===== src/rtl/mem_bridge_pkg.sv =====
`default_nettype none
// ============================================================================
//  Module   : mem_bridge_pkg
//  Purpose  : Shared types and constants for the CPU-to-word-RAM bridge:
//             FSM state encoding, data word width, counter width and the
//             byte-offset mask used for alignment checks.
//  Revision : 1.0  initial release
// ============================================================================
package mem_bridge_pkg;

    localparam int         c_word_w     = 32;
    localparam int         c_cnt_w      = 4;
    localparam logic [1:0] c_align_mask = 2'b11;

    typedef enum logic [1:0] {
        ST_IDLE  = 2'd0,
        ST_ISSUE = 2'd1,
        ST_WAIT  = 2'd2,
        ST_ACK   = 2'd3
    } state_t;

    // A byte address is misaligned when any of its byte-offset bits is set.
    function automatic logic is_misaligned(input logic [1:0] byte_off);
        return (byte_off & c_align_mask) != 2'b00;
    endfunction

endpackage
`default_nettype wire


===== src/rtl/mem_bridge_if.sv =====
`default_nettype none
// ============================================================================
//  Module   : mem_bridge_if
//  Purpose  : Bundles the CPU request/response signals and the RAM port of
//             the memory bridge. The slave modport is the bridge itself; the
//             master modport is its environment (core plus RAM).
//  Revision : 1.0  initial release
// ============================================================================
interface mem_bridge_if #(
    parameter int ADDR_W = 16
);
    import mem_bridge_pkg::*;

    // CPU side
    logic                cpu_req_i;
    logic                cpu_we_i;
    logic [c_word_w-1:0] cpu_addr_i;
    logic [c_word_w-1:0] cpu_wdata_i;
    logic [c_word_w-1:0] cpu_rdata_o;
    logic                cpu_ack_o;
    logic                cpu_err_o;
    logic                cpu_busy_o;

    // RAM side
    logic                ram_cs_o;
    logic                ram_we_o;
    logic [ADDR_W-1:0]   ram_addr_o;
    logic [c_word_w-1:0] ram_wdata_o;
    logic [c_word_w-1:0] ram_rdata_i;

    modport slave (
        input  cpu_req_i, cpu_we_i, cpu_addr_i, cpu_wdata_i, ram_rdata_i,
        output cpu_rdata_o, cpu_ack_o, cpu_err_o, cpu_busy_o,
        output ram_cs_o, ram_we_o, ram_addr_o, ram_wdata_o
    );

    modport master (
        output cpu_req_i, cpu_we_i, cpu_addr_i, cpu_wdata_i, ram_rdata_i,
        input  cpu_rdata_o, cpu_ack_o, cpu_err_o, cpu_busy_o,
        input  ram_cs_o, ram_we_o, ram_addr_o, ram_wdata_o
    );

endinterface
`default_nettype wire


===== src/rtl/mem_bridge_bypass.sv =====
`default_nettype none
// ============================================================================
//  Module   : mem_bridge_bypass
//  Purpose  : One-entry read tag (word address, data, valid) that lets a
//             repeated read of the last completed read address skip the RAM.
//             Only compiled when MEM_BRIDGE_READ_BYPASS_EN is defined, so the
//             default build carries no tag logic at all.
//  Revision : 1.0  initial release
// ============================================================================
`ifdef MEM_BRIDGE_READ_BYPASS_EN
module mem_bridge_bypass
    import mem_bridge_pkg::*;
#(
    parameter int ADDR_W = 16
) (
    input  wire logic                clk,
    input  wire logic                reset,          // asynchronous, active-low
    input  wire logic [ADDR_W-1:0]   i_lookup_addr,
    input  wire logic                i_fill_en,
    input  wire logic [ADDR_W-1:0]   i_fill_addr,
    input  wire logic [c_word_w-1:0] i_fill_data,
    input  wire logic                i_inval_en,
    input  wire logic [ADDR_W-1:0]   i_inval_addr,
    output logic                     o_hit,
    output logic [c_word_w-1:0]      o_data
);

    logic                r_valid;
    logic [ADDR_W-1:0]   r_tag;
    logic [c_word_w-1:0] r_data;

    // Capture each completed RAM read; drop the entry when its word is written.
    always_ff @(posedge clk or negedge reset) begin
        if (!reset) begin
            r_valid <= 1'b0;
            r_tag   <= '0;
            r_data  <= '0;
        end else if (i_fill_en) begin
            r_valid <= 1'b1;
            r_tag   <= i_fill_addr;
            r_data  <= i_fill_data;
        end else if (i_inval_en && (i_inval_addr == r_tag)) begin
            r_valid <= 1'b0;
        end
    end

    assign o_hit  = r_valid && (r_tag == i_lookup_addr);
    assign o_data = r_data;

endmodule
`endif
`default_nettype wire


===== src/rtl/mem_bridge.sv =====
`default_nettype none
// ============================================================================
//  Module   : mem_bridge
//  Purpose  : Converts single-word CPU read/write requests into accesses to a
//             fixed-latency synchronous word RAM, returning a one-cycle ack
//             and flagging misaligned byte addresses without touching RAM.
//             Optional read bypass (one-entry tag) under the macro
//             MEM_BRIDGE_READ_BYPASS_EN.
//  Revision : 1.0  initial release
// ============================================================================
module mem_bridge
    import mem_bridge_pkg::*;
#(
    parameter int RAM_LATENCY = 2,   // cycles from ram_cs_o to valid read data, 1..15
    parameter int ADDR_W      = 16   // RAM word-address width
) (
    input  wire logic    clk,
    input  wire logic    reset,      // asynchronous, active-low
    mem_bridge_if.slave  bus
);

    state_t                r_state;
    state_t                w_state_nxt;
    logic [c_cnt_w-1:0]    r_cnt;

    logic                  r_we;
    logic [ADDR_W-1:0]     r_addr;
    logic [c_word_w-1:0]   r_wdata;
    logic [c_word_w-1:0]   r_rdata;

    logic                  r_ack;
    logic                  r_err;
    logic                  r_busy;
    logic                  r_cs;
    logic                  r_ram_we;

    logic                  w_accept;
    logic                  w_misaligned;
    logic [ADDR_W-1:0]     w_req_word;
    logic                  w_rd_done;
    logic                  w_hit;
    logic [c_word_w-1:0]   w_hit_data;

    logic                  w_ack_d;
    logic                  w_err_d;
    logic                  w_busy_d;
    logic                  w_cs_d;
    logic                  w_ram_we_d;

    assign w_accept     = (r_state == ST_IDLE) && bus.cpu_req_i;
    assign w_misaligned = is_misaligned(bus.cpu_addr_i[1:0]);
    assign w_req_word   = bus.cpu_addr_i[ADDR_W+1:2];
    assign w_rd_done    = (r_state == ST_WAIT) && (r_cnt == '0);

`ifdef MEM_BRIDGE_READ_BYPASS_EN
    logic w_tag_hit;

    mem_bridge_bypass #(
        .ADDR_W (ADDR_W)
    ) u_bypass (
        .clk           (clk),
        .reset         (reset),
        .i_lookup_addr (w_req_word),
        .i_fill_en     (w_rd_done && !r_we),
        .i_fill_addr   (r_addr),
        .i_fill_data   (bus.ram_rdata_i),
        .i_inval_en    (w_accept && bus.cpu_we_i && !w_misaligned),
        .i_inval_addr  (w_req_word),
        .o_hit         (w_tag_hit),
        .o_data        (w_hit_data)
    );

    // Only an aligned read may be served from the tag.
    assign w_hit = w_accept && !bus.cpu_we_i && !w_misaligned && w_tag_hit;
`else
    assign w_hit      = 1'b0;
    assign w_hit_data = '0;
`endif

    // State register.
    always_ff @(posedge clk or negedge reset) begin
        if (!reset) begin
            r_state <= ST_IDLE;
        end else begin
            r_state <= w_state_nxt;
        end
    end

    // Next-state logic: misaligned requests and tag hits skip the RAM entirely.
    always_comb begin
        w_state_nxt = r_state;
        unique case (r_state)
            ST_IDLE: begin
                if (bus.cpu_req_i) begin
                    if (w_misaligned || w_hit) begin
                        w_state_nxt = ST_ACK;
                    end else begin
                        w_state_nxt = ST_ISSUE;
                    end
                end
            end
            ST_ISSUE: w_state_nxt = ST_WAIT;
            ST_WAIT: begin
                if (r_cnt == '0) begin
                    w_state_nxt = ST_ACK;
                end
            end
            ST_ACK:   w_state_nxt = ST_IDLE;
            default:  w_state_nxt = ST_IDLE;
        endcase
    end

    // Output decode from the upcoming state so every output leaves a flop.
    always_comb begin
        w_ack_d    = (w_state_nxt == ST_ACK);
        w_err_d    = w_accept && w_misaligned;
        w_busy_d   = (w_state_nxt != ST_IDLE);
        w_cs_d     = (w_state_nxt == ST_ISSUE);
        // ISSUE is only entered from an IDLE accept, so the live we is the one latched.
        w_ram_we_d = (w_state_nxt == ST_ISSUE) && bus.cpu_we_i;
    end

    // Output registers.
    always_ff @(posedge clk or negedge reset) begin
        if (!reset) begin
            r_ack    <= 1'b0;
            r_err    <= 1'b0;
            r_busy   <= 1'b0;
            r_cs     <= 1'b0;
            r_ram_we <= 1'b0;
        end else begin
            r_ack    <= w_ack_d;
            r_err    <= w_err_d;
            r_busy   <= w_busy_d;
            r_cs     <= w_cs_d;
            r_ram_we <= w_ram_we_d;
        end
    end

    // Latch the request on acceptance; RAM address and data hold until the next one.
    always_ff @(posedge clk or negedge reset) begin
        if (!reset) begin
            r_we    <= 1'b0;
            r_addr  <= '0;
            r_wdata <= '0;
        end else if (w_accept) begin
            r_we    <= bus.cpu_we_i;
            r_addr  <= w_req_word;
            r_wdata <= bus.cpu_wdata_i;
        end
    end

    // Latency counter: loaded in ISSUE, counts down to zero in WAIT.
    always_ff @(posedge clk or negedge reset) begin
        if (!reset) begin
            r_cnt <= '0;
        end else if (r_state == ST_ISSUE) begin
            r_cnt <= c_cnt_w'(RAM_LATENCY - 1);
        end else if ((r_state == ST_WAIT) && (r_cnt != '0)) begin
            r_cnt <= r_cnt - 1'b1;
        end
    end

    // Read data holds until the next read completes, from RAM or from the tag.
    always_ff @(posedge clk or negedge reset) begin
        if (!reset) begin
            r_rdata <= '0;
        end else if (w_rd_done && !r_we) begin
            r_rdata <= bus.ram_rdata_i;
        end else if (w_hit) begin
            r_rdata <= w_hit_data;
        end
    end

    assign bus.cpu_rdata_o = r_rdata;
    assign bus.cpu_ack_o   = r_ack;
    assign bus.cpu_err_o   = r_err;
    assign bus.cpu_busy_o  = r_busy;
    assign bus.ram_cs_o    = r_cs;
    assign bus.ram_we_o    = r_ram_we;
    assign bus.ram_addr_o  = r_addr;
    assign bus.ram_wdata_o = r_wdata;

endmodule
`default_nettype wire

===== src/flat_wrapper.sv =====
// flat-port wrapper written by rule: the top's interface ports become plain ports
module mem_bridge_flat import mem_bridge_pkg::*;
#(
    parameter int RAM_LATENCY = 2,                                                    
    parameter int ADDR_W      = 16                            
)
  (clk, reset, bus_cpu_req_i, bus_cpu_we_i, bus_cpu_addr_i, bus_cpu_wdata_i, bus_ram_rdata_i, bus_cpu_rdata_o, bus_cpu_ack_o, bus_cpu_err_o, bus_cpu_busy_o, bus_ram_cs_o, bus_ram_we_o, bus_ram_addr_o, bus_ram_wdata_o);
  mem_bridge_if #(.ADDR_W(ADDR_W)) bus_i ();
  input  wire logic clk;
  input  wire logic reset;
  input wire logic [$bits(bus_i.cpu_req_i)-1:0] bus_cpu_req_i;
  input wire logic [$bits(bus_i.cpu_we_i)-1:0] bus_cpu_we_i;
  input wire logic [$bits(bus_i.cpu_addr_i)-1:0] bus_cpu_addr_i;
  input wire logic [$bits(bus_i.cpu_wdata_i)-1:0] bus_cpu_wdata_i;
  input wire logic [$bits(bus_i.ram_rdata_i)-1:0] bus_ram_rdata_i;
  output wire logic [$bits(bus_i.cpu_rdata_o)-1:0] bus_cpu_rdata_o;
  output wire logic [$bits(bus_i.cpu_ack_o)-1:0] bus_cpu_ack_o;
  output wire logic [$bits(bus_i.cpu_err_o)-1:0] bus_cpu_err_o;
  output wire logic [$bits(bus_i.cpu_busy_o)-1:0] bus_cpu_busy_o;
  output wire logic [$bits(bus_i.ram_cs_o)-1:0] bus_ram_cs_o;
  output wire logic [$bits(bus_i.ram_we_o)-1:0] bus_ram_we_o;
  output wire logic [$bits(bus_i.ram_addr_o)-1:0] bus_ram_addr_o;
  output wire logic [$bits(bus_i.ram_wdata_o)-1:0] bus_ram_wdata_o;
  assign bus_i.cpu_req_i = bus_cpu_req_i;
  assign bus_i.cpu_we_i = bus_cpu_we_i;
  assign bus_i.cpu_addr_i = bus_cpu_addr_i;
  assign bus_i.cpu_wdata_i = bus_cpu_wdata_i;
  assign bus_i.ram_rdata_i = bus_ram_rdata_i;
  assign bus_cpu_rdata_o = bus_i.cpu_rdata_o;
  assign bus_cpu_ack_o = bus_i.cpu_ack_o;
  assign bus_cpu_err_o = bus_i.cpu_err_o;
  assign bus_cpu_busy_o = bus_i.cpu_busy_o;
  assign bus_ram_cs_o = bus_i.ram_cs_o;
  assign bus_ram_we_o = bus_i.ram_we_o;
  assign bus_ram_addr_o = bus_i.ram_addr_o;
  assign bus_ram_wdata_o = bus_i.ram_wdata_o;
  mem_bridge #(.RAM_LATENCY(RAM_LATENCY), .ADDR_W(ADDR_W)) u_core (.clk(clk), .reset(reset), .bus(bus_i));
endmodule

===== config.mk =====
export PLATFORM = ihp-sg13g2
export DESIGN_NAME = mem_bridge_flat
export DESIGN_NICKNAME = d
export VERILOG_FILES = /design/src/rtl/mem_bridge_pkg.sv /design/src/rtl/mem_bridge_if.sv /design/src/rtl/mem_bridge_bypass.sv /design/src/rtl/mem_bridge.sv /design/src/flat_wrapper.sv
export SDC_FILE = /design/constraint.sdc
export NUM_CORES = 1
export LEC_CHECK = 0
export ABC_AREA = 1
export BUFFER_PORTS_ARGS = -buffer_cell sg13g2_buf_2
export CAP_MARGIN = 5
export CORE_UTILIZATION = 48
export DETAILED_ROUTE_END_ITERATION = 12
export HOLD_SLACK_MARGIN = 0.15
export PLACE_DENSITY = 0.9
export REMOVE_ABC_BUFFERS = 1
export SLEW_MARGIN = 20
export SYNTH_ARGS = -nofsm -noshare
export SYNTH_HDL_FRONTEND = slang
export SYNTH_HIERARCHICAL = 1
export SYNTH_SLANG_ARGS = --single-unit
export TNS_END_PERCENT = 100

===== constraint.sdc =====
create_clock -name clk -period 0.99 [get_ports clk]
set_input_delay 0.0495 -clock clk [delete_from_list [all_inputs] [get_ports clk]]
set_output_delay 0.0495 -clock clk [all_outputs]
set_load 0.02 [all_outputs]

Yosys cells after proc, flatten, opt, wreduce, memory -nomap -nowiden
Index checks and enable logic that the tools add are counted.

Add/subtract/negate cells: 1. Multipliers: 0. Div/mod/pow operators: 0. Magnitude comparators: 0. Equality and inequality tests: 5. Shift operators: 0. Mux-type cells: 7. Bitwise logic cells: 0. Reductions and logical operators: 13.

Operator list (number): 2-to-1 mux 32 bit (1); 2-to-1 mux 4 bit (2); one-hot mux 2 bit (4 select lines) (1); == test 2 bit (second input constant) (3); logical AND 1 bit (6); 2-to-1 mux 2 bit (3); nonzero test 2 bit (3); == test 2 x 1 -> 1 bit (second input constant) (2); logical NOT 4 bit (1); nonzero test 4 bit (1); subtractor 4 x 1 -> 4 bit (second input constant) (1); logical NOT 2 bit (1); logical NOT 1 bit (1).

Register bits: 92. Bits in latches: 0. Memory bits (writable): 0. Memory bits (read-only): 0. Bits of input ports: 100. Output and inout bits: 85. Word-level logic and storage cells: 37. Memories: 0.

Logic depth before layout (Yosys ltp)
Gate-level depths: netlist of the first run.

Depth after elaboration: 6. Gate-level depth with buffers: 7. Gate-level depth less buffers: 7.

Least setup slack after synthesis of the first run
OpenSTA, ideal clock, no wires.

Path type: register to register. From: register u_core.r_cnt[0]. To: register u_core.r_rdata[0], in the netlist u_core/bus.cpu_rdata_o[0]. Library setup time: 118 ps. Data arrival time: 705 ps. Required time: 872 ps. Slack: 167 ps. Stages on the path, launching flop included: 8. Path buffers: 2. Period minus slack after synthesis: 823 ps. Path through: dfrbpq_1 nor2_2 nand3_1 nor2b_2 buf_8 buf_16 nand3_1 nand2_1.

Cells in the longest elaborated chain, start to end: 3.

Ends and longest elaborated chain: start, declared (RTL line mem_bridge.sv:24) `logic [c_cnt_w-1:0] r_cnt;`; start signal, assigned (RTL line mem_bridge.sv:158) `r_cnt <= c_cnt_w'(RAM_LATENCY - 1);`; start signal, assigned (RTL line mem_bridge.sv:160) `r_cnt <= r_cnt - 1'b1;`; logical NOT 4 bit (RTL line mem_bridge.sv:53) `assign w_rd_done = (r_state == ST_WAIT) && (r_cnt == '0);`; logical AND 1 bit (RTL line mem_bridge.sv:53); logical AND 1 bit (RTL line mem_bridge.sv:168) `end else if (w_rd_done && !r_we) begin`; end signal, assigned (RTL line mem_bridge.sv:169) `r_rdata <= bus.ram_rdata_i;`; end signal, assigned (RTL line mem_bridge.sv:171) `r_rdata <= w_hit_data;`; end, declared (RTL line mem_bridge.sv:29) `logic [c_word_w-1:0] r_rdata;`.

No other way between the ends. A chain may end at the register's enable or synchronous reset.

Worst setup path in the final report of the first run
From: input bus_cpu_addr_i[1]. To: register u_core.r_ack, in the netlist u_core/bus.cpu_ack_o.

Cells in the longest elaborated chain, start to end: 5.

Ends and longest elaborated chain: start, declared (RTL line flat_wrapper.sv:13) `input wire logic [$bits(bus_i.cpu_addr_i)-1:0] bus_cpu_addr_i;`; nonzero test 2 bit (RTL line mem_bridge_pkg.sv:24) `return (byte_off & c_align_mask) != 2'b00;`; 2-to-1 mux 2 bit (RTL line mem_bridge.sv:95) `if (w_misaligned || w_hit) begin`; 2-to-1 mux 2 bit (RTL line mem_bridge.sv:94) `if (bus.cpu_req_i) begin`; one-hot mux 2 bit (4 select lines) (RTL line mem_bridge.sv:92) `unique case (r_state)`; via u_core.w_state_nxt[1] (RTL line mem_bridge.sv:23) `state_t w_state_nxt;`; == test 2 bit (RTL line mem_bridge.sv:115) `w_ack_d = (w_state_nxt == ST_ACK);`; via u_core.w_ack_d (RTL line mem_bridge.sv:44) `logic w_ack_d;`; end signal, assigned (RTL line mem_bridge.sv:132) `r_ack <= w_ack_d;`; end, declared (RTL line mem_bridge.sv:31) `logic r_ack;`.

The timed path passes the listed nets, and every way through them passes these cells.

==> flow_summary_export.csv, run 1 <==
group,metric,value,unit
status,outcome,"finished with violations",
status,violations,"fanout limit",
placement,port_buffers,170,
sta,setup_viol,0,
routing,drt-initial-drc-count,202,
setup_path,rrSetupSlack,0.06,ns
floorplan,fp.coreArea,14000,um2
layout,final_cells,614,
clocking,cts_tree,"done",
sta,drv_fanout,1,
clocking,numCtsBuffers,17,
global_route,grt_pass1_wl,26300,um
routing,drc,0,
sta,post-route-min-period,0.939,ns
clocking,cts.clk_slew.worst_paths,0.04,ns
synthesis,ys.flop_type,"dfrbpq_1",
floorplan,initial_utilization,0.494,
sta,setup_slack,0.0507,ns
synthesis,synthCells,297,
power_and_ir_drop,irDropWorstVdd,0.0241,V
layout,layout_common_cells,"179 x buf_2, 88 x dfrbpq_1, 87 x dlygate4sd3_1",
setup_path,reg2reg_depth,4,
min_path,min-delay-start,"bus_ram_rdata_i[23]",
sta,fin_crit_sh,0.949,
placement,post_dp_cell_area,8550,um2
layout,finalNetCount,712,
setup_path,path_class,"in2reg",
synthesis,synth_area_per_cell,23.3,um2
power_and_ir_drop,p_per_area,1490,nW/um2
layout,drive_gt1_frac,0.376,
synthesis,ys_warn_count,4,
sta,rsz0062_at_grt,"true",
floorplan,die_x,155,um
floorplan,dieArea,24000,um2
floorplan,nWellTaps,0,
placement,placed_cells,497,
synthesis,yosysTopAreaCell,"dfrbpq_1",
min_path,hold_end,"u_core/bus.cpu_rdata_o[23]",
clocking,htreeDepth,4,
floorplan,rows,31,
setup_path,r2r-end,"u_core/bus.ram_cs_o",
synthesis,yosysUniqueCellTypes,23,
sta,relSlewSlack,0.911,
setup_path,cp_data_required_time,1.20,ns
layout,final_common_cell,"buf_2",
run,maxCapViolCount,0,
sta,worstMarginPinSlew,0.223,ns
global_route,grt_max_degree,17,
routing,wl_metal4,588,um
routing,via_per_inst,5.48,
sta,drv_slew,0,
clocking,root_buffer,"buf_4",
synthesis,yosysSeqAreaShare,0.652,
setup_path,cp-end-kind,"flip-flop",
floorplan,die_y,155,um
synthesis,syn_area,6910,um2
placement,gp_congestion,0.510,
routing,num_vias,3365,
routing,wl,17700,um
layout,diodes,0,
min_path,hp-class,"in2reg",
synthesis,synth_top_area_share,0.652,
clocking,cts_max_path_buffers,2,
setup_path,crit_fanout,2,
setup_path,cp-start-kind,"primary input",
routing,wl_metal2,10900,um
global_route,grt_pass1_vias,3453,
synthesis,ys_seq_elements,92,
sta,fmax,1.06,GHz
placement,dp_hpwl,12000,um
clocking,cts.sinks,92,
layout,utilization,0.752,
global_route,grt_usage,0.0992,
min_path,hold_depth,4,
placement,place_ws,0.0139,ns
floorplan,io-pin-count,185,
routing,wl_metal3,6210,um
sta,finClkSkew,0.00418,ns
routing,wire_per_inst,28.9,um
sta,final_hold_viol_count,0,
clocking,clkLatencyLatePin,0.33,ns
setup_path,crit_arrival,1.15,ns
global_route,antenna_found_initial,0,
routing,drtAntennaViolNets,0,
power_and_ir_drop,p_leak,329,nW
global_route,overflow,0,
setup_path,timing.rr.start,"u_core/r_state[0]",
synthesis,synth_area_leaders,"dfrbpq_1 65%, mux2_1 13%, nand2_1 6.6%",
layout,area_delta_synth_final,52.3,%
sta,tns,0,ns
layout,fin_area,10500,um2
routing,drt-pass1-iter-count,4,
report_power, final:
part	switching, mW	internal, mW
combinational	2.78	2.59
clock	0.904	1.23
sequential	0.668	7.51
total	4.35	11.3
flip-flops by register name, indices dropped and copies added, names as in the netlist:
| register | count |
|---|---|
| u_core/bus.cpu_ack_o | 1 |
| u_core/bus.cpu_busy_o | 1 |
| u_core/bus.cpu_err_o | 1 |
| u_core/bus.cpu_rdata_o | 32 |
| u_core/bus.ram_addr_o | 16 |
| u_core/bus.ram_cs_o | 1 |
| u_core/bus.ram_wdata_o | 32 |
| u_core/bus.ram_we_o | 1 |
| u_core/r_cnt | 4 |
| u_core/r_state | 2 |
| u_core/r_we | 1 |
routing by layer:
layer | vias up | global-route usage | share of wire
Metal1 | 1700 | - | -
Metal2 | 1600 | 0.289 | 0.62
Metal3 | 65 | 0.124 | 0.35
Metal4 | 0 | 0.00381 | 0.033
Metal5 | - | 0 | 0
synthesized netlist by cell type, types with 4 or more instances:
cell type / number
nand2_2: 8
nor2_1: 6
nand3_1: 35
buf_16: 4
buf_2: 4
nand2_1: 63
o21ai_1: 5
mux2_1: 48
inv_1: 8
buf_4: 6
dfrbpq_1: 92
through the flow:
stage / power, mW / hold slack, ns
after floorplan: 10.9 / 0.147
after global placement: 12.9 / 0.217
after detailed placement: 13.1 / 0.222
after CTS: 15.4 / 0.257
after global routing: 16.4 / 0.247
final: 15.7 / 0.271
logic make-up (layout without fill, tap and decap cells):
logic type | after synthesis | in the layout | synth area share
buffers and inverters | 27 | 344 | 0.0633
AO/OA/AOI/OAI | 6 | 6 | 0.00787
AND/OR/NAND/NOR | 122 | 122 | 0.147
flip-flops | 92 | 92 | 0.652
multiplexers | 48 | 48 | 0.126
XOR/XNOR | 2 | 2 | 0.00420
how the worst max path moves through the flow:
stage | from | to
6_report | bus_cpu_addr_i[1] | u_core/bus.cpu_ack_o
5_1_grt | u_core/r_cnt[0] | u_core/bus.cpu_rdata_o[27]
4_1_cts | u_core/r_state[0] | u_core/bus.ram_wdata_o[31]
3_5_place_dp | u_core/r_cnt[1] | u_core/bus.cpu_rdata_o[16]
3_3_place_gp | u_core/r_state[0] | u_core/bus.ram_wdata_o[12]
2_1_floorplan | u_core/r_state[0] | u_core/bus.cpu_ack_o
cell type report:
cell class / instances / area, um2
Clock inverter: 4 / 21.8
Sequential cell: 92 / 4510
Inverter: 10 / 63.5
Clock buffer: 17 / 392
Multi-Input combinational cell: 178 / 1970
Timing Repair Buffer: 313 / 3570
Fill cell: 539 / 3480
timing repair:
action | in CTS | in global routing
cloned | 0 | 0
pin swaps | 0 | 12
endpoints found under the setup margin | 4 | 73
endpoints found under the hold margin | 107 | 0
hold buffers | 87 | 0
resized for setup | 0 | 13
setup buffers | 1 | 8
critical path: stages:
cell and delay [ns]:
dlygate4sd3_1 0.35, buf_2 0.07, nor2_1 0.04, dlygate4sd3_1 0.40, o21ai_1 0.12, nor2b_1 0.13
(Power assumes the default switching activity.)
==> run 2: changes to the inputs <==
--- a/config.mk
+++ b/config.mk
@@ -12,6 +12,7 @@
 export DETAILED_ROUTE_END_ITERATION = 12
 export HOLD_SLACK_MARGIN = 0.15
 export PLACE_DENSITY = 0.9
+export RECOVER_POWER = 50
 export REMOVE_ABC_BUFFERS = 1
 export SLEW_MARGIN = 20
 export SYNTH_ARGS = -nofsm -noshare
==> flow_summary_export.csv, run 2 (same netlist as run 1, synthesis figures left out) <==
group,metric,value,unit
layout,final_common_cell,"buf_2",
sta,final_hold_viol_count,0,
placement,placed_cells,497,
power_and_ir_drop,p_leak,326,nW
setup_path,crit_fanout,2,
clocking,cts_max_path_buffers,2,
layout,fill_cells,589,
floorplan,rows,31,
routing,drt-pass1-iter-count,4,
global_route,overflow,0,
floorplan,nWellTaps,0,
setup_path,crit_arrival,1.15,ns
layout,area_delta_synth_final,50.3,%
setup_path,cp-end-kind,"flip-flop",
setup_path,cp_data_required_time,1.20,ns
layout,seq_area,4510,um2
floorplan,die_x,155,um
sta,finClkSkew,0.00419,ns
layout,multiInputGateArea,1970,um2
setup_path,r2r-end,"u_core/bus.cpu_ack_o",
routing,drt-initial-drc-count,195,
global_route,antenna_found_initial,0,
floorplan,fp.coreArea,14000,um2
clocking,cts.clk_slew.worst_paths,0.04,ns
sta,post-route-min-period,0.945,ns
routing,drtAntennaViolNets,0,
sta,drv_fanout,1,
min_path,hold_depth,4,
min_path,hold_end,"u_core/bus.cpu_rdata_o[23]",
clocking,root_buffer,"buf_4",
routing,wl_metal3,6150,um
min_path,hp-class,"in2reg",
min_path,min-delay-start,"bus_ram_rdata_i[23]",
floorplan,dieArea,24000,um2
sta,fin_crit_sh,0.954,
clocking,numCtsBuffers,17,
clocking,clkLatencyLatePin,0.33,ns
sta,worstMarginPinSlew,0.222,ns
placement,dp_hpwl,12000,um
power_and_ir_drop,p_per_area,1480,nW/um2
run,maxCapViolCount,0,
sta,setup_viol,0,
global_route,grt_pass1_wl,26300,um
placement,port_buffers,170,
placement,post_dp_cell_area,8550,um2
setup_path,path_class,"in2reg",
clocking,cts.sinks,92,
sta,relSlewSlack,0.911,
layout,diodes,0,
global_route,grt_usage,0.0992,
placement,gp_congestion,0.510,
global_route,grt_max_degree,17,
routing,wire_per_inst,28.7,um
routing,via_per_inst,5.47,
layout,finalNetCount,712,
routing,drc,0,
sta,whs,0.272,ns
routing,top_layer_used,"Metal4",
layout,layout_common_cells,"106 x buf_2, 105 x buf_1, 88 x dfrbpq_1",
global_route,grt_pass1_vias,3453,
setup_path,reg2reg_depth,6,
routing,wl_metal4,617,um
power_and_ir_drop,irDropWorstVdd,0.0161,V
floorplan,die_y,155,um
status,violations,"fanout limit",
layout,drive_gt1_frac,0.256,
status,outcome,"finished with violations",
clocking,htreeDepth,4,
layout,fin_area,10400,um2
sta,rsz0062_at_grt,"true",
setup_path,rrSetupSlack,0.06,ns
routing,wl,17600,um
clocking,cts_tree,"done",
floorplan,initial_utilization,0.494,
layout,final_cells,614,
routing,num_vias,3361,
floorplan,io-pin-count,185,
setup_path,cp-start-kind,"primary input",
sta,fmax,1.06,GHz
routing,wl_metal2,10800,um
setup_path,timing.rr.start,"u_core/r_state[0]",
sta,drv_slew,0,
[run 2: per-stage QoR]
stage	TNS [ns]	utilization	setup slack (ns)	total power [mW]
final	0	0.742	0.0454	15.4
after global routing	-0.187	0.742	-0.0417	16.1
after CTS	0	0.742	0.00543	15.4
after detailed placement	0	0.611	0.0139	13.1
after global placement	0	0.611	0.0464	12.9
after floorplan	-97.78	-	-1.43	10.9
[run 2: cell type report]
class / count / share of cell area
Sequential cell: 92 / 0.435
Timing Repair Buffer: 313 / 0.330
Multi-Input combinational cell: 178 / 0.189
Clock buffer: 17 / 0.0377
Inverter: 10 / 0.00611
Clock inverter: 4 / 0.00210
[run 2: where the power goes]
| group | internal (mW) | total [mW] | switching (mW) |
|---|---|---|---|
| logic | 2.32 | 5.09 | 2.77 |
| clock network | 1.23 | 2.14 | 0.907 |
| registers | 7.51 | 8.15 | 0.637 |
| total | 11.1 | 15.4 | 4.31 |
[run 2: worst max-delay path by stage]
stage,depth (start not counted),start,end
after global placement,5,u_core/r_state[0],u_core/bus.ram_wdata_o[12]
after global routing,7,u_core/r_cnt[0],u_core/bus.cpu_rdata_o[27]
final,6,bus_cpu_addr_i[1],u_core/bus.cpu_ack_o
after detailed placement,6,u_core/r_cnt[1],u_core/bus.cpu_rdata_o[16]
after floorplan,4,u_core/r_state[0],u_core/bus.cpu_ack_o
after CTS,5,u_core/r_state[0],u_core/bus.ram_wdata_o[31]
[run 2: worst max-delay path, cell delays in order]
cell           delay, ns
dlygate4sd3_1       0.35
buf_2               0.07
nor2_1              0.04
dlygate4sd3_1       0.40
o21ai_1             0.12
nor2b_1             0.13
[run 2: what timing repair did]
item                                   CTS  global route
setup buffers                            1             8
endpoints found under the hold margin  107             0
gates resized for setup                  0            13
setup endpoints to repair                4            73
pin swaps                                0            12
hold buffers                            87             0
[run 2: per-layer routing]
layer   vias up  track usage
Metal5        -            0
Metal1     1700            -
Metal2     1589        0.289
Metal3       72        0.124
Metal4        0      0.00381
==> run 3: changes to the inputs <==
--- a/config.mk
+++ b/config.mk
@@ -14,6 +14,7 @@
 export PLACE_DENSITY = 0.9
 export RECOVER_POWER = 50
 export REMOVE_ABC_BUFFERS = 1
+export SETUP_SLACK_MARGIN = 0.4
 export SLEW_MARGIN = 20
 export SYNTH_ARGS = -nofsm -noshare
 export SYNTH_HDL_FRONTEND = slang
==> flow_summary_export.csv, run 3 (same netlist as run 1, synthesis figures left out) <==
group,metric,value,unit
floorplan,dieArea,24000,um2
layout,drive_gt1_frac,0.487,
clocking,cts_max_path_buffers,2,
status,violations,"fanout limit, setup timing",
setup_path,cp_data_required_time,1.20,ns
routing,wl_metal3,9740,um
placement,placed_cells,497,
routing,drtAntennaViolNets,0,
routing,via_per_inst,6.45,
power_and_ir_drop,combPwrFrac,0.471,
power_and_ir_drop,p_leak,266,nW
sta,post-route-min-period,1.11,ns
routing,wl_metal2,16000,um
sta,final_hold_viol_count,0,
run,maxCapViolCount,0,
sta,drv_slew,0,
routing,wl,30300,um
setup_path,reg2reg_depth,7,
floorplan,fp.coreArea,14000,um2
layout,layout_common_cells,"125 x buf_1, 112 x buf_8, 92 x buf_2",
power_and_ir_drop,seqPwrFrac,0.420,
power_and_ir_drop,power_frac_clock,0.109,
sta,drv_fanout,1,
sta,relSlewSlack,0.886,
clocking,numCtsBuffers,17,
power_and_ir_drop,p_per_area,1630,nW/um2
routing,drt-pass1-iter-count,4,
routing,num_vias,4589,
routing,drc,0,
placement,post_dp_cell_area,8550,um2
global_route,grt_usage,0.135,
floorplan,rows,31,
power_and_ir_drop,switching_share,0.304,
floorplan,nWellTaps,0,
setup_path,crit_end,"u_core/bus.cpu_rdata_o[26]",
clocking,htreeDepth,4,
floorplan,io-pin-count,185,
setup_path,timing.rr.start,"u_core/r_cnt[1]",
min_path,hp-class,"in2async",
global_route,grt_pass1_vias,4053,
clocking,cts.sinks,92,
power_and_ir_drop,total_power,21.4,mW
placement,dp_hpwl,12000,um
global_route,overflow,0,
floorplan,die_x,155,um
sta,setup_viol,32,
setup_path,r2r-end,"u_core/bus.cpu_rdata_o[26]",
routing,wl_metal4,4520,um
sta,rsz0062_at_grt,"true",
power_and_ir_drop,p_int,14.9,mW
placement,port_buffers,170,
routing,wire_per_inst,42.6,um
routing,drt-initial-drc-count,607,
setup_path,crit_path_start,"u_core/r_cnt[1]",
status,outcome,"finished with violations",
clocking,cts.clk_slew.worst_paths,0.04,ns
floorplan,initial_utilization,0.494,
floorplan,die_y,155,um
setup_path,cp-start-kind,"flip-flop",
layout,fin_area,13100,um2
power_and_ir_drop,irDropWorstVdd,0.0239,V
setup_path,crit_arrival,1.32,ns
layout,area_delta_synth_final,89.4,%
clocking,root_buffer,"buf_4",
layout,diodes,0,
sta,finClkSkew,0.00855,ns
setup_path,path_class,"reg2reg",
setup_path,cp-end-kind,"flip-flop",
global_route,grt_pass1_wl,34700,um
sta,worstMarginPinSlew,0.287,ns
clocking,cts_tree,"done",
global_route,grt_max_degree,17,
layout,finalNetCount,809,
setup_path,rrSetupSlack,-0.12,ns
global_route,antenna_found_initial,0,
sta,fmax,0.904,GHz
layout,final_cells,711,
layout,final_common_cell,"buf_1",
power_and_ir_drop,power.switching,6.48,mW
sta,setup_slack,-0.116,ns
sta,fin_crit_sh,1.12,
placement,place_ws,0.0139,ns
setup_path,crit_fanout,8,
placement,gp_congestion,0.510,
clocking,clkLatencyLatePin,0.34,ns
[run 3: changes by cell type in the layout (fill, tap and decap cells not counted), moves of 3 or more]
cell           before  now
buf_2             106   92
buf_16              1   10
dfrbpq_2            4   85
buf_1             105  125
buf_4              11    3
dlygate4sd3_1      87   84
buf_8              20  112
dfrbpq_1           88    7
nand2_2             8   34
nand2_1            63   37
[run 3: critical path, stage by stage, from the launching register on]
cell      delay, ns
dfrbpq_2       0.21
nor2_2         0.09
nand3_1        0.11
nor2b_2        0.13
buf_8          0.13
buf_16         0.08
nand3_1        0.12
nand2_1        0.11
[run 3: power groups by stage]
stage	clock, mW	combinational (mW)	sequential, mW
after global routing	2.44	10.5	9.04
after floorplan	0	1.90	8.99
final	2.33	10.1	8.97
after CTS	2.17	8.01	8.66
after global placement	0	4.78	8.08
after detailed placement	0	4.91	8.16
[run 3: stage by stage]
| step | utilization | hold WS, ns | TNS (ns) |
|---|---|---|---|
| final | 0.935 | 0.240 | -1.36 |
| after global routing | 0.935 | 0.235 | -3.89 |
| after CTS | 0.876 | 0.167 | 0 |
| after detailed placement | 0.611 | 0.222 | 0 |
| after global placement | 0.611 | 0.217 | 0 |
| after floorplan | - | 0.147 | -97.78 |
[run 3: worst min path at each step]
stage	end	cells past startpoint
after floorplan	u_core/bus.cpu_ack_o	0
after global placement	u_core/bus.ram_we_o	3
after detailed placement	u_core/bus.ram_we_o	3
after CTS	u_core/r_state[0]	3
after global routing	u_core/bus.ram_wdata_o[9]	2
final	u_core/bus.ram_wdata_o[9]	2
[run 3: routing by layer]
metal   vias up  global-route usage  part of all wire
Metal5        -                   0           0.00023
Metal4        5              0.0160              0.15
Metal3      405               0.154              0.32
Metal2     2287               0.404              0.53
Metal1     1892                   -                 -
[run 3: cell type report]
type | count | area (um2)
inverter | 10 | 67.1
timing repair buffer | 410 | 5880
clock buffer | 17 | 392
clock inverter | 4 | 21.8
multi-input combinational | 178 | 2080
sequential | 92 | 4660
fill | 223 | 913
[run 3: timing repair]
action,4_1_cts,5_1_grt
endpoints found under the hold margin,107,0
cloned,0,0
hold buffers,85,0
gates resized for setup,181,76
pin swaps,16,13
setup buffers,66,42
setup endpoints to repair,176,233
